**src/rtl/divider_ctrl.sv**
```systemverilog
// Programmable modulo-N counter / frequency divider controller.
// Owns the divisor and count registers. New divisors arrive over a valid/ready
// handshake and are applied only at a period boundary. Produces a terminal
// tick and a near-50% clock-enable waveform.
module divider_ctrl #(
  parameter int unsigned WIDTH = 8
) (
  input  logic             clk,
  input  logic             reset,
  input  logic             en,
  input  logic             cfg_valid,
  input  logic [WIDTH-1:0] cfg_div,
  output logic             cfg_ready,
  output logic             running,
  output logic [WIDTH-1:0] count,
  output logic             tick,
  output logic             clk_out
);

  typedef enum logic {
    IDLE,
    RUN
  } state_t;

  localparam logic [WIDTH-1:0] ONE = {{(WIDTH-1){1'b0}}, 1'b1};

  state_t           state_q, state_d;
  logic [WIDTH-1:0] div_q, div_d;
  logic [WIDTH-1:0] count_q, count_d;
  logic [WIDTH-1:0] pend_div_q, pend_div_d;
  logic             pend_valid_q, pend_valid_d;

  logic             xfer;
  logic             terminal;
  logic [WIDTH-1:0] next_div;
  logic [WIDTH:0]   half_period;

  assign xfer     = cfg_valid & ~pend_valid_q;
  // div_q is never zero in RUN, but guard the subtraction anyway.
  assign terminal = (state_q == RUN) && (div_q != '0) && (count_q == div_q - ONE);

  // A transfer landing on the terminal cycle bypasses the pending register and
  // is applied at this same wrap, so pend_valid never becomes visible.
  assign next_div = pend_valid_q ? pend_div_q : (xfer ? cfg_div : div_q);

  // ceil(N/2) computed one bit wider so N = 2^WIDTH-1 does not overflow.
  assign half_period = ({1'b0, div_q} + {{WIDTH{1'b0}}, 1'b1}) >> 1;

  // Next-state: configuration load, counting, wrap and pending application.
  always_comb begin
    state_d      = state_q;
    div_d        = div_q;
    count_d      = count_q;
    pend_valid_d = pend_valid_q;
    pend_div_d   = pend_div_q;
    case (state_q)
      IDLE: begin
        count_d = '0;
        if (xfer && (cfg_div != '0)) begin
          div_d   = cfg_div;
          state_d = RUN;
        end
      end
      RUN: begin
        if (en && terminal) begin
          count_d      = '0;
          div_d        = next_div;
          pend_valid_d = 1'b0;
          if (next_div == '0) begin
            state_d = IDLE;
          end
        end else begin
          if (en) begin
            count_d = count_q + ONE;
          end
          if (xfer) begin
            pend_valid_d = 1'b1;
            pend_div_d   = cfg_div;
          end
        end
      end
      default: state_d = IDLE;
    endcase
  end

  // State and datapath registers with synchronous reset.
  always_ff @(posedge clk) begin
    if (reset) begin
      state_q      <= IDLE;
      div_q        <= '0;
      count_q      <= '0;
      pend_valid_q <= 1'b0;
      pend_div_q   <= '0;
    end else begin
      state_q      <= state_d;
      div_q        <= div_d;
      count_q      <= count_d;
      pend_valid_q <= pend_valid_d;
      pend_div_q   <= pend_div_d;
    end
  end

  assign running   = (state_q == RUN);
  assign count     = count_q;
  assign cfg_ready = ~pend_valid_q;
  assign tick      = running & en & terminal;
  assign clk_out   = running & ({1'b0, count_q} < half_period);

endmodule

```
**config.mk**
```make
export PLATFORM = asap7
export DESIGN_NAME = divider_ctrl
export DESIGN_NICKNAME = d
export VERILOG_FILES = /design/src/rtl/divider_ctrl.sv
export SDC_FILE = /design/constraint.sdc
export NUM_CORES = 1
export LEC_CHECK = 0
export BUFFER_PORTS_ARGS = -buffer_cell BUFx2_ASAP7_75t_R
export CAP_MARGIN = 20
export CORE_MARGIN = 1
export CORE_UTILIZATION = 30
export CORNER = BC
export DETAILED_ROUTE_END_ITERATION = 10
export GPL_TIMING_DRIVEN = 1
export PLACE_DENSITY_LB_ADDON = 0.05
export SYNTH_ARGS = -nofsm -noshare
export SYNTH_HDL_FRONTEND = slang
export SYNTH_SLANG_ARGS = --single-unit
```
**constraint.sdc**
```tcl
# times in ps, capacitances in fF
create_clock -name clk -period 589 [get_ports clk]
set_clock_uncertainty 20 [all_clocks]
set_input_delay 117.8 -clock clk [delete_from_list [all_inputs] [get_ports clk]]
set_output_delay 117.8 -clock clk [all_outputs]
set_load 1 [all_outputs]
```
* Word-level counts from Yosys, hierarchy flattened
Index checks and enable logic that the tools add are counted.
** Cells by class
- Add/sub/neg operators :: 3
- Order comparisons :: 1
- Eq/ne operators :: 4
- Muxes and demuxes :: 14
- Bitwise gates (word level) :: 7
- Reductions and logical operators :: 11
** Operators with widths (count)
- 8-bit two-way mux :: 6
- 8-bit one-hot mux with 2 select lines :: 2
- 8-bit nonzero test :: 2
- 8-bit by 1-bit adder with 9-bit output (second input constant) :: 1
- 8-bit by 1-bit adder with 8-bit output (second input constant) :: 1
- 8-bit equality test :: 1
- 8-bit zero test :: 1
- 8-bit < comparator :: 1
- 8-bit by 1-bit subtractor with 8-bit output (second input constant) :: 1
- 1-bit two-way mux :: 5
- 1-bit AND :: 4
- 1-bit logical AND :: 4
- 2-bit AND reduction :: 2
- 3-bit by 2-bit != test with 1-bit output (second input constant) :: 1
- 1-bit inverter :: 3
- 3-bit AND reduction :: 1
- 2-bit by 1-bit != test with 1-bit output (second input constant) :: 1
- 2-bit != test (second input constant) :: 1
- 1-bit one-hot mux with 2 select lines :: 1
- 2-bit nonzero test :: 1
** Storage, ports and cells
- Register bits after elaboration :: 26
- Input port bits :: 12
- Logic and storage cells :: 45

* Logic depth before layout (Yosys ltp)
Gate-level depths: netlist (run 1).
- Depth after elaboration :: 8
- Mapped depth :: 8
- Depth with buffers taken out :: 6

* Worst setup path before layout (run 1)
No wires, ideal clock.
- Path kind :: input-to-output
- Start point :: input port en
- End point :: output port tick
- Arrival time :: 203.9 ps
- Slack :: 247.3 ps
- Stages on the path :: 4
- Path buffers :: 1
- Cell sequence :: AND2x2 -> OA211x2 -> AND5x2 -> BUFx3
** Between the ends
- Word-level cells in the longest chain between the ends :: 2
** RTL lines
- start: declaration :: line 10 : input logic en,
- 1-bit AND (2 in series) :: line 106 : assign tick = running & en & terminal;
- end: declaration :: line 16 : output logic tick,
No other way between the ends.

* Worst setup path in the final report (run 1)
- Start point :: register div_q[2]
- End point :: output port tick
** Between the ends
- Word-level cells in the longest chain between the ends :: 4
- Elaborated cells between the ends (all ways) :: 6
- Those cells by class :: add/sub: 1; eq/ne: 1; bitwise: 1; reduce/logical: 3
** RTL lines
- start: declaration :: line 28 : logic [WIDTH-1:0] div_q, div_d;
- start signal: assignment :: line 96 : div_q <= div_d;
- 8-bit by 1-bit subtractor with 8-bit output or 8-bit nonzero test (tied branches) :: line 40 : assign terminal = (state_q == RUN) && (div_q != '0) && (count_q == div_q - ONE);
- 8-bit equality test or 1-bit logical AND (tied branches) :: line 40
- 1-bit logical AND * :: line 40
- 1-bit AND * :: line 106
Every way passes the cells marked *; elsewhere a longest branch is shown, timed or not.

==> reports/results.txt, run 1 <==
0 antenna diodes ended up in the layout. TritonCTS built the clock tree. The starting density of the core was 30.9%. Post-route DRC violation count: 0. Once the clock tree was built, the resizer swapped 0 gates to a different size.

The netlist area before placement came out at 31.4 sq um. Clock tree synthesis found a total of 26 sinks. The tools report the total of max-cap violations as 0. Walking the worst path, the cells encountered are AND5x2 > XOR2x2 > OA22x2 > AND5x2 > BUFx2. The post-detailed-route via-to-cell ratio was 6.33. The final weighted congestion in routability-driven placement is 0.505, and the count of synthesis-stage warnings from yosys is 1. Maximum root-to-sink buffer count: 2.

Relative to the synthesized area, the layout overhead comes to 7.30%. The M4 demand-to-capacity share in global routing is 1.42%, and the number of iterations in the first detailed-routing pass is 3. The detail-routed net length per standard cell was 1.83 um; the static power due to leakage was 20.2 nW.

In this run the mean area of a mapped cell was 0.124 sq um. The detailed router placed 2095 vias in this run. The die is 12.2 um tall. The number of setup buffers added after CTS is 0. The routed design has 607 um of wire. Setup repair after global routing left no endpoint under its margin. The full die area is 149 sq um. The element type at the critical path start is a register. Synthesis inferred 26 register bits.

When the netlist entered floorplanning its net count stood at 266. By count the netlist is led by DFFHQNx1_ASAP7_75t_R, INVx1_ASAP7_75t_R, BUFx2_ASAP7_75t_R. The first global-routing pass estimated 1010 um of wire.

The M3 usage in global routing is 11.0%, and the number of max-slew violations in the final report is 0. Proportion of synthesized flip-flops having asynchronous set or reset: 0%. The total overflow left after global routing is 0. Among the stages of the critical path, the cell type that occurs most often is AND5x2_ASAP7_75t_R. The run finished with clean final reports. At the pin with the least slew margin, the transition time is 115 ps.

After legalization and detailed placement, the total HPWL measured 472 um. For the worst setup path, the data arrival time is 294 ps. For this design the ratio of total power to cell area is 5170 nW/um^2.

The top-area cell type share of the netlist area was 24.2%. After clock tree synthesis, the clock-pin slew on the worst setup and hold paths is 35 ps. At the later pin of the worst-skew pair, clock insertion delay measures 39 ps. Before CTS, the worst setup slack after placement is 180 ps. Summing all multi-input logic gate instances after layout gives 21.0 sq um. In this run the worst hold path is classified as register to register.

The via count of the first global-routing pass is 2025, and the final setup TNS is 0 ps. The logs give 34 for the number of distinct library cells after synthesis and 33.2% for the share of the core filled with cells in the final layout. For the post-layout net count, the log shows 270. After layout, the worst path uses 73.3% of the clock period. Measured against its own limit, the worst slew margin works out to 64.1%. Data on the critical path is required at its endpoint by 451 ps.

Fill cells in the final layout number 518. The design draws 0.000174 W. The time the worst path needs with I/O delays and setup is 432 ps. The most common cell in the netlist was DFFHQNx1_ASAP7_75t_R. The run gives 11.6% as the routing usage on M2. The library cell with the largest summed area after synthesis is DFFHQNx1_ASAP7_75t_R. Sequential cell area in the final layout: 7.58 sq um. The count of pins on the block boundary came out at 24. Delay of the slowest cell on the worst path: 67 ps. The floorplan step defined a core boundary enclosing 101 sq um. STA classifies the critical path endpoint as an output pin. The cell count after synthesis is 254, and the number of DRC markers in iteration 0 is 60. The maximum frequency from static timing analysis was 2.32 GHz.

Total clock buffers created by CTS: 3. Entering global routing, the biggest net connects 31 pins. The biggest fanout along the worst timing path is 30, and the site row count is 37.

In this run the remaining antenna-violating nets after routing total 0. The cts-stage hold buffer count came out at 0. Setup violations remaining at the end of the flow were counted as 0. The tree is rooted in a BUFx2_ASAP7_75t_R. Yosys attributes the largest share of cell area to DFFHQNx1_ASAP7_75t_R, OAI21x1_ASAP7_75t_R, OA211x2_ASAP7_75t_R, NAND2x1_ASAP7_75t_R, OA31x2_ASAP7_75t_R. The total routing usage reported by global routing came out at 5.20%. In this run the tool buffered the top-level ports with 23 buffer cells. The logs give 0 for the hold violation count in the final report and 24.2% for the sequential-to-total area share from yosys stat.

For the number of levels in the clock H-tree, the log shows 1. The die is 12.2 um wide. The share of cells above drive strength 1 came out at 38.9%. The smallest setup slack after layout was 157 ps. The layer with the highest usage was M2. The most used flip-flop cell after synthesis was DFFHQNx1_ASAP7_75t_R. Across the VDD grid, the largest voltage drop is 1.03 mV.

The cell at the slowest stage of the critical path is DFFHQNx1_ASAP7_75t_R. By startpoint and endpoint, the worst setup path is classified as register to output pin.
metrics by stage:
| step | hold slack, ps | area [sq um] | instances |
|---|---|---|---|
| after floorplan | 23.2 | 31.4 | 254 |
| after global placement | 24.5 | 33.3 | 327 |
| after detailed placement | 24.8 | 33.3 | 327 |
| after CTS | 26.5 | 33.7 | 331 |
| after global routing | 28.6 | 33.7 | 331 |
| final | 26.4 | 33.7 | 331 |
worst max-delay path, delay by kind of cell (launching register included):
| kind | cells | cell delay, ps |
|---|---|---|
| AO/OA/AOI/OAI | 1 | 17 |
| buffers and inverters | 1 | 27 |
| XOR/XNOR | 1 | 28 |
| AND/OR/NAND/NOR | 2 | 106 |
| flip-flops | 1 | 67 |
path summary, 6_finish.rpt:
| path | start | to | slack (ps) | depth (start not counted) |
|---|---|---|---|---|
| worst max-delay path | div_q[2]$_SDFFE_PP0P_ | tick | 157 | 5 |
| worst min register to register | pend_div_q[5]$_SDFFE_PP0P_ | pend_div_q[5]$_SDFFE_PP0P_ | 26 | 2 |
| worst min-delay path | pend_div_q[5]$_SDFFE_PP0P_ | pend_div_q[5]$_SDFFE_PP0P_ | 26 | 2 |
| worst max register to register | div_q[2]$_SDFFE_PP0P_ | count[1]$_SDFFE_PP0P_ | 278 | 6 |
layout by cell type, fill, tap and decap left out, types with 2 or more instances in the layout:
cell type / Yosys / routed
DFFHQNx1_ASAP7_75t_R: 26 / 26
OR2x2_ASAP7_75t_R: 11 / 11
XNOR2x2_ASAP7_75t_R: 6 / 6
OA21x2_ASAP7_75t_R: 8 / 8
XOR2x2_ASAP7_75t_R: 9 / 9
OR5x1_ASAP7_75t_R: 2 / 2
AND3x1_ASAP7_75t_R: 15 / 15
INVx1_ASAP7_75t_R: 20 / 20
NOR2x1_ASAP7_75t_R: 13 / 13
AND4x1_ASAP7_75t_R: 5 / 5
AND5x1_ASAP7_75t_R: 2 / 2
OA22x2_ASAP7_75t_R: 2 / 2
AND5x2_ASAP7_75t_R: 2 / 2
BUFx2_ASAP7_75t_R: 19 / 26
NOR2x2_ASAP7_75t_R: 2 / 2
OA31x2_ASAP7_75t_R: 7 / 7
AO31x2_ASAP7_75t_R: 2 / 2
NAND2x1_ASAP7_75t_R: 18 / 18
AO21x1_ASAP7_75t_R: 12 / 12
AND2x2_ASAP7_75t_R: 7 / 7
AOI211x1_ASAP7_75t_R: 4 / 4
AO32x1_ASAP7_75t_R: 2 / 2
OR3x1_ASAP7_75t_R: 15 / 15
AOI21x1_ASAP7_75t_R: 2 / 2
OAI21x1_ASAP7_75t_R: 17 / 17
OA211x2_ASAP7_75t_R: 14 / 14
flip-flops by register name, indices dropped and copies added, names as in the netlist:
signal,flops
count,8
div_q,8
pend_div_q,8
pend_valid_q,1
running,1
metal layers:
metal,up-vias,routed length (um)
M1,892,-
M2,1138,254
M3,54,313
M4,11,28
M5,0,10
M6,0,0
M7,-,0
power breakdown:
group          switching, W  internal (W)   total, W
clock network     0.0000220     0.0000111  0.0000331
registers        0.00000832     0.0000722  0.0000805
logic             0.0000271     0.0000332  0.0000603
total             0.0000575      0.000116   0.000174
cell type report:
class                      instances  area share (%)
tap                               74            6.41
sequential                        26            22.5
clock buffer                       4           0.996
multi-input combinational        183            62.2
inverter                          20            2.60
timing repair buffer              24            5.24
cells by family (layout without fill, tap and decap cells):
group	Yosys count	in the layout	synth area share, %
fa+ha+maj	1	1	0.418
compound gates	72	72	29.4
flops	26	26	24.2
xor+xnor	16	16	8.22
buf+inv	45	48	9.06
simple gates	94	94	28.8
Note: power is estimated with default switching activity, not from simulation.
==> run 2: changes to the inputs <==
==> constraint.sdc (replaced) <==
# times in ps, capacitances in fF
create_clock -name clk -period 439 [get_ports clk]
set_clock_uncertainty 20 [all_clocks]
set_input_delay 87.8 -clock clk [delete_from_list [all_inputs] [get_ports clk]]
set_output_delay 87.8 -clock clk [all_outputs]
set_load 1 [all_outputs]
==> run 2 against run 1 <==
Net effect:
- cell count is the same
- highest routed layer unchanged
- hold slack lost 1.1 ps
- total power grew 31%
- global-route usage grew 0.20 points
- non-clock buffer count grew 1
- flip-flop and latch count is the same
- clock power grew 18%
- combinational power grew 35%
==> reports/results.txt, run 2 (same netlist as run 1, synthesis figures left out) <==
The cell at the root of the clock tree was BUFx2_ASAP7_75t_R (unchanged). The worst hold path class is register to register (unchanged). The logs give 271 (was 270) for the post-layout net count and 0 (unchanged) for the final antenna diode count.

The wire length of the first global-routing pass came out at 1040 um (was 1010 um). Launching element of the worst setup path: div_q[0]$_SDFFE_PP0P_ (was div_q[2]$_SDFFE_PP0P_). For the hold violation count in the final report, the log shows 0 (unchanged). The number of DRC markers in iteration 0 is 57 (was 60). The power density normalized to cell area came out at 6790 nW/um^2 (was 5170 nW/um^2).

The clock edge transition at the registers on the reported setup and hold paths is 35 ps (about the same). The detail-routed net length per standard cell was 1.91 um (was 1.83 um); the actual transition at the worst max-transition pin was 111 ps (was 115 ps). The run gives 65.2% (was 64.1%) as the headroom to the max-slew limit.

The minimum setup slack among reg-to-reg paths is 129 ps (was 278 ps). The path depth of the worst reg2reg path is 7 (was 6), and the horizontal die dimension is 12.2 um (unchanged). For the full die area, the log shows 149 sq um (unchanged). Element type at the critical path start: a register (unchanged). The post-detailed-route via-to-cell ratio was 6.36 (was 6.33). The run gives 0 (unchanged) as the number of buffers inserted by post-CTS setup repair. The timing endpoint of the critical path was clk_out (was tick).

The site row count was 37 (unchanged); the count of pins on the block boundary was 24 (unchanged). The relative area change from synthesis to final layout came out at 7.20% (was 7.30%). The logs give 0 (unchanged) for the number of instances resized during post-cts repair and 2106 (was 2095) for the total number of vias.

The kind of critical path was register to output pin (unchanged). Share of cells above drive strength 1: 38.9% (unchanged). The endpoint class of the critical path is an output pin (unchanged).

The post-DP HPWL is 485 um (was 472 um). The via count of the first global-routing pass was 2108 (was 2025). TritonCTS built the clock tree. The data required time at the worst endpoint came out at 331 ps (was 451 ps).

The floorplan core area came out at 101 sq um (unchanged). The logs give 0 (unchanged) for the total of max-cap violations and 0 (unchanged) for the post-route DRC violation count. The tools report the arrival time of data at the critical path endpoint as 269 ps (was 294 ps). The run gives 3 (unchanged) as the total clock buffers created by CTS. The wire length after detailed routing was 631 um (was 607 um); the number of levels in the clock H-tree was 1 (unchanged). The worst hold path depth works out to 2 (unchanged). The logs give 20.3 nW (was 20.2 nW) for the static power due to leakage and 2.65 GHz for the maximum frequency from static timing analysis. The floorplan die height came out at 12.2 um (unchanged). The total routing usage reported by global routing is 5.41% (was 5.20%), and the residual antenna-violating net count after detailed routing is 0 (unchanged). The run finished with clean final reports. The total of buffers placed on input and output ports is 23 (unchanged). Setup repair after global routing left no endpoint under its margin. For the sum of internal, switching and leakage power, the log shows 0.000228 W (was 0.000174 W). The largest voltage drop on the vdd net is 1.11 mV (was 1.03 mV), and the maximum number of pins on one net before global-route repair is 28 (was 31). Reg-to-reg endpoint: div_q[1]$_SDFFE_PP0P_ (was count[1]$_SDFFE_PP0P_). The number of max-slew violations in the final report was 0 (unchanged). The run gives 2 (was 3) as the number of iterations in the first detailed-routing pass. The final worst-path cycle share works out to 85.9%.

The logs give 557 (was 518) for the number of fill cells in the layout and 0.508 (was 0.505) for the final weighted congestion in routability-driven placement. The logs give 0 ps (unchanged) for the final setup TNS and 0 (unchanged) for the final global-route overflow total. The biggest fanout along the worst timing path is 11 (was 30). Commonest cells after routing, fill and taps aside: BUFx2_ASAP7_75t_R, DFFHQNx1_ASAP7_75t_R, INVx1_ASAP7_75t_R (unchanged). Starting density of the core: 30.9% (unchanged).

The insertion delay to the later sink of the worst-skew pair was 39 ps (about the same). The cts-stage hold buffer count came out at 0 (unchanged). The run gives 2 (unchanged) as the maximum root-to-sink buffer count. The tools report the clock net sink count as 26 (unchanged). The tools report the launching point of the worst reg2reg path as div_q[2]$_SDFFE_PP0P_ (unchanged). The number of failing setup endpoints in the final timing report was 0 (unchanged); the time the worst path needs with I/O delays and setup was 377 ps.
-- run 2: area by class of cell --
| cell class | count | area, sq um | area share (%) |
|---|---|---|---|
| tap | 74 | 2.16 | 6.42 |
| sequential | 26 | 7.58 | 22.5 |
| timing repair buffer | 25 | 1.85 | 5.50 |
| clock buffer | 3 | 0.219 | 0.650 |
| inverter | 20 | 0.875 | 2.60 |
| multi-input combinational | 183 | 21.0 | 62.3 |
-- run 2: report_power, final --
part | total [W] | leakage (nW) | internal [W] | switching, W
Combinational | 0.0000815 | 15.9 | 0.0000445 | 0.0000370
Clock | 0.0000390 | 0.130 | 0.00000946 | 0.0000295
Sequential | 0.000108 | 4.25 | 0.0000969 | 0.0000111
Total | 0.000228 | 20.3 | 0.000151 | 0.0000775
-- run 2: worst max-delay path: stages, from the launching register on --
cell and delay, ps:
DFFHQNx1_ASAP7_75t_R 68, OR5x1_ASAP7_75t_R 44, NOR2x1_ASAP7_75t_R 18, XNOR2x2_ASAP7_75t_R 28, OA22x2_ASAP7_75t_R 18, OA211x2_ASAP7_75t_R 21, OA31x2_ASAP7_75t_R 19, BUFx2_ASAP7_75t_R 14
-- run 2: metal layers --
layer | wire, um | track usage [%] | up-vias | part of all wire, %
M7 | 0 | 0 | - | 0
M6 | 0 | 0 | 0 | 0
M5 | 11 | 1.16 | 0 | 1.7
M4 | 25 | 1.42 | 14 | 4.0
M3 | 319 | 11.4 | 47 | 51
M2 | 275 | 12.1 | 1152 | 44
M1 | - | - | 893 | -
-- run 2: worst min path at each step --
stage / end / slack, ps / start
floorplan: pend_div_q[7]$_SDFFE_PP0P_ / 23 / pend_div_q[7]$_SDFFE_PP0P_
global placement: pend_div_q[7]$_SDFFE_PP0P_ / 24 / pend_div_q[7]$_SDFFE_PP0P_
detailed placement: pend_div_q[7]$_SDFFE_PP0P_ / 24 / pend_div_q[7]$_SDFFE_PP0P_
CTS: pend_div_q[7]$_SDFFE_PP0P_ / 26 / pend_div_q[7]$_SDFFE_PP0P_
global route: pend_div_q[7]$_SDFFE_PP0P_ / 27 / pend_div_q[7]$_SDFFE_PP0P_
finish: pend_div_q[7]$_SDFFE_PP0P_ / 25 / pend_div_q[7]$_SDFFE_PP0P_
-- run 2: metrics by stage --
step	std cells	worst slack, ps	utilization (%)	area [sq um]	hold slack (ps)
finish	331	62.1	33.2	33.6	25.3
global route	331	52.2	33.2	33.6	26.8
CTS	331	60.8	33.2	33.6	26.0
detailed placement	328	108	33.0	33.4	24.3
global placement	328	111	33.0	33.4	24.2
floorplan	254	134	-	31.4	23.2
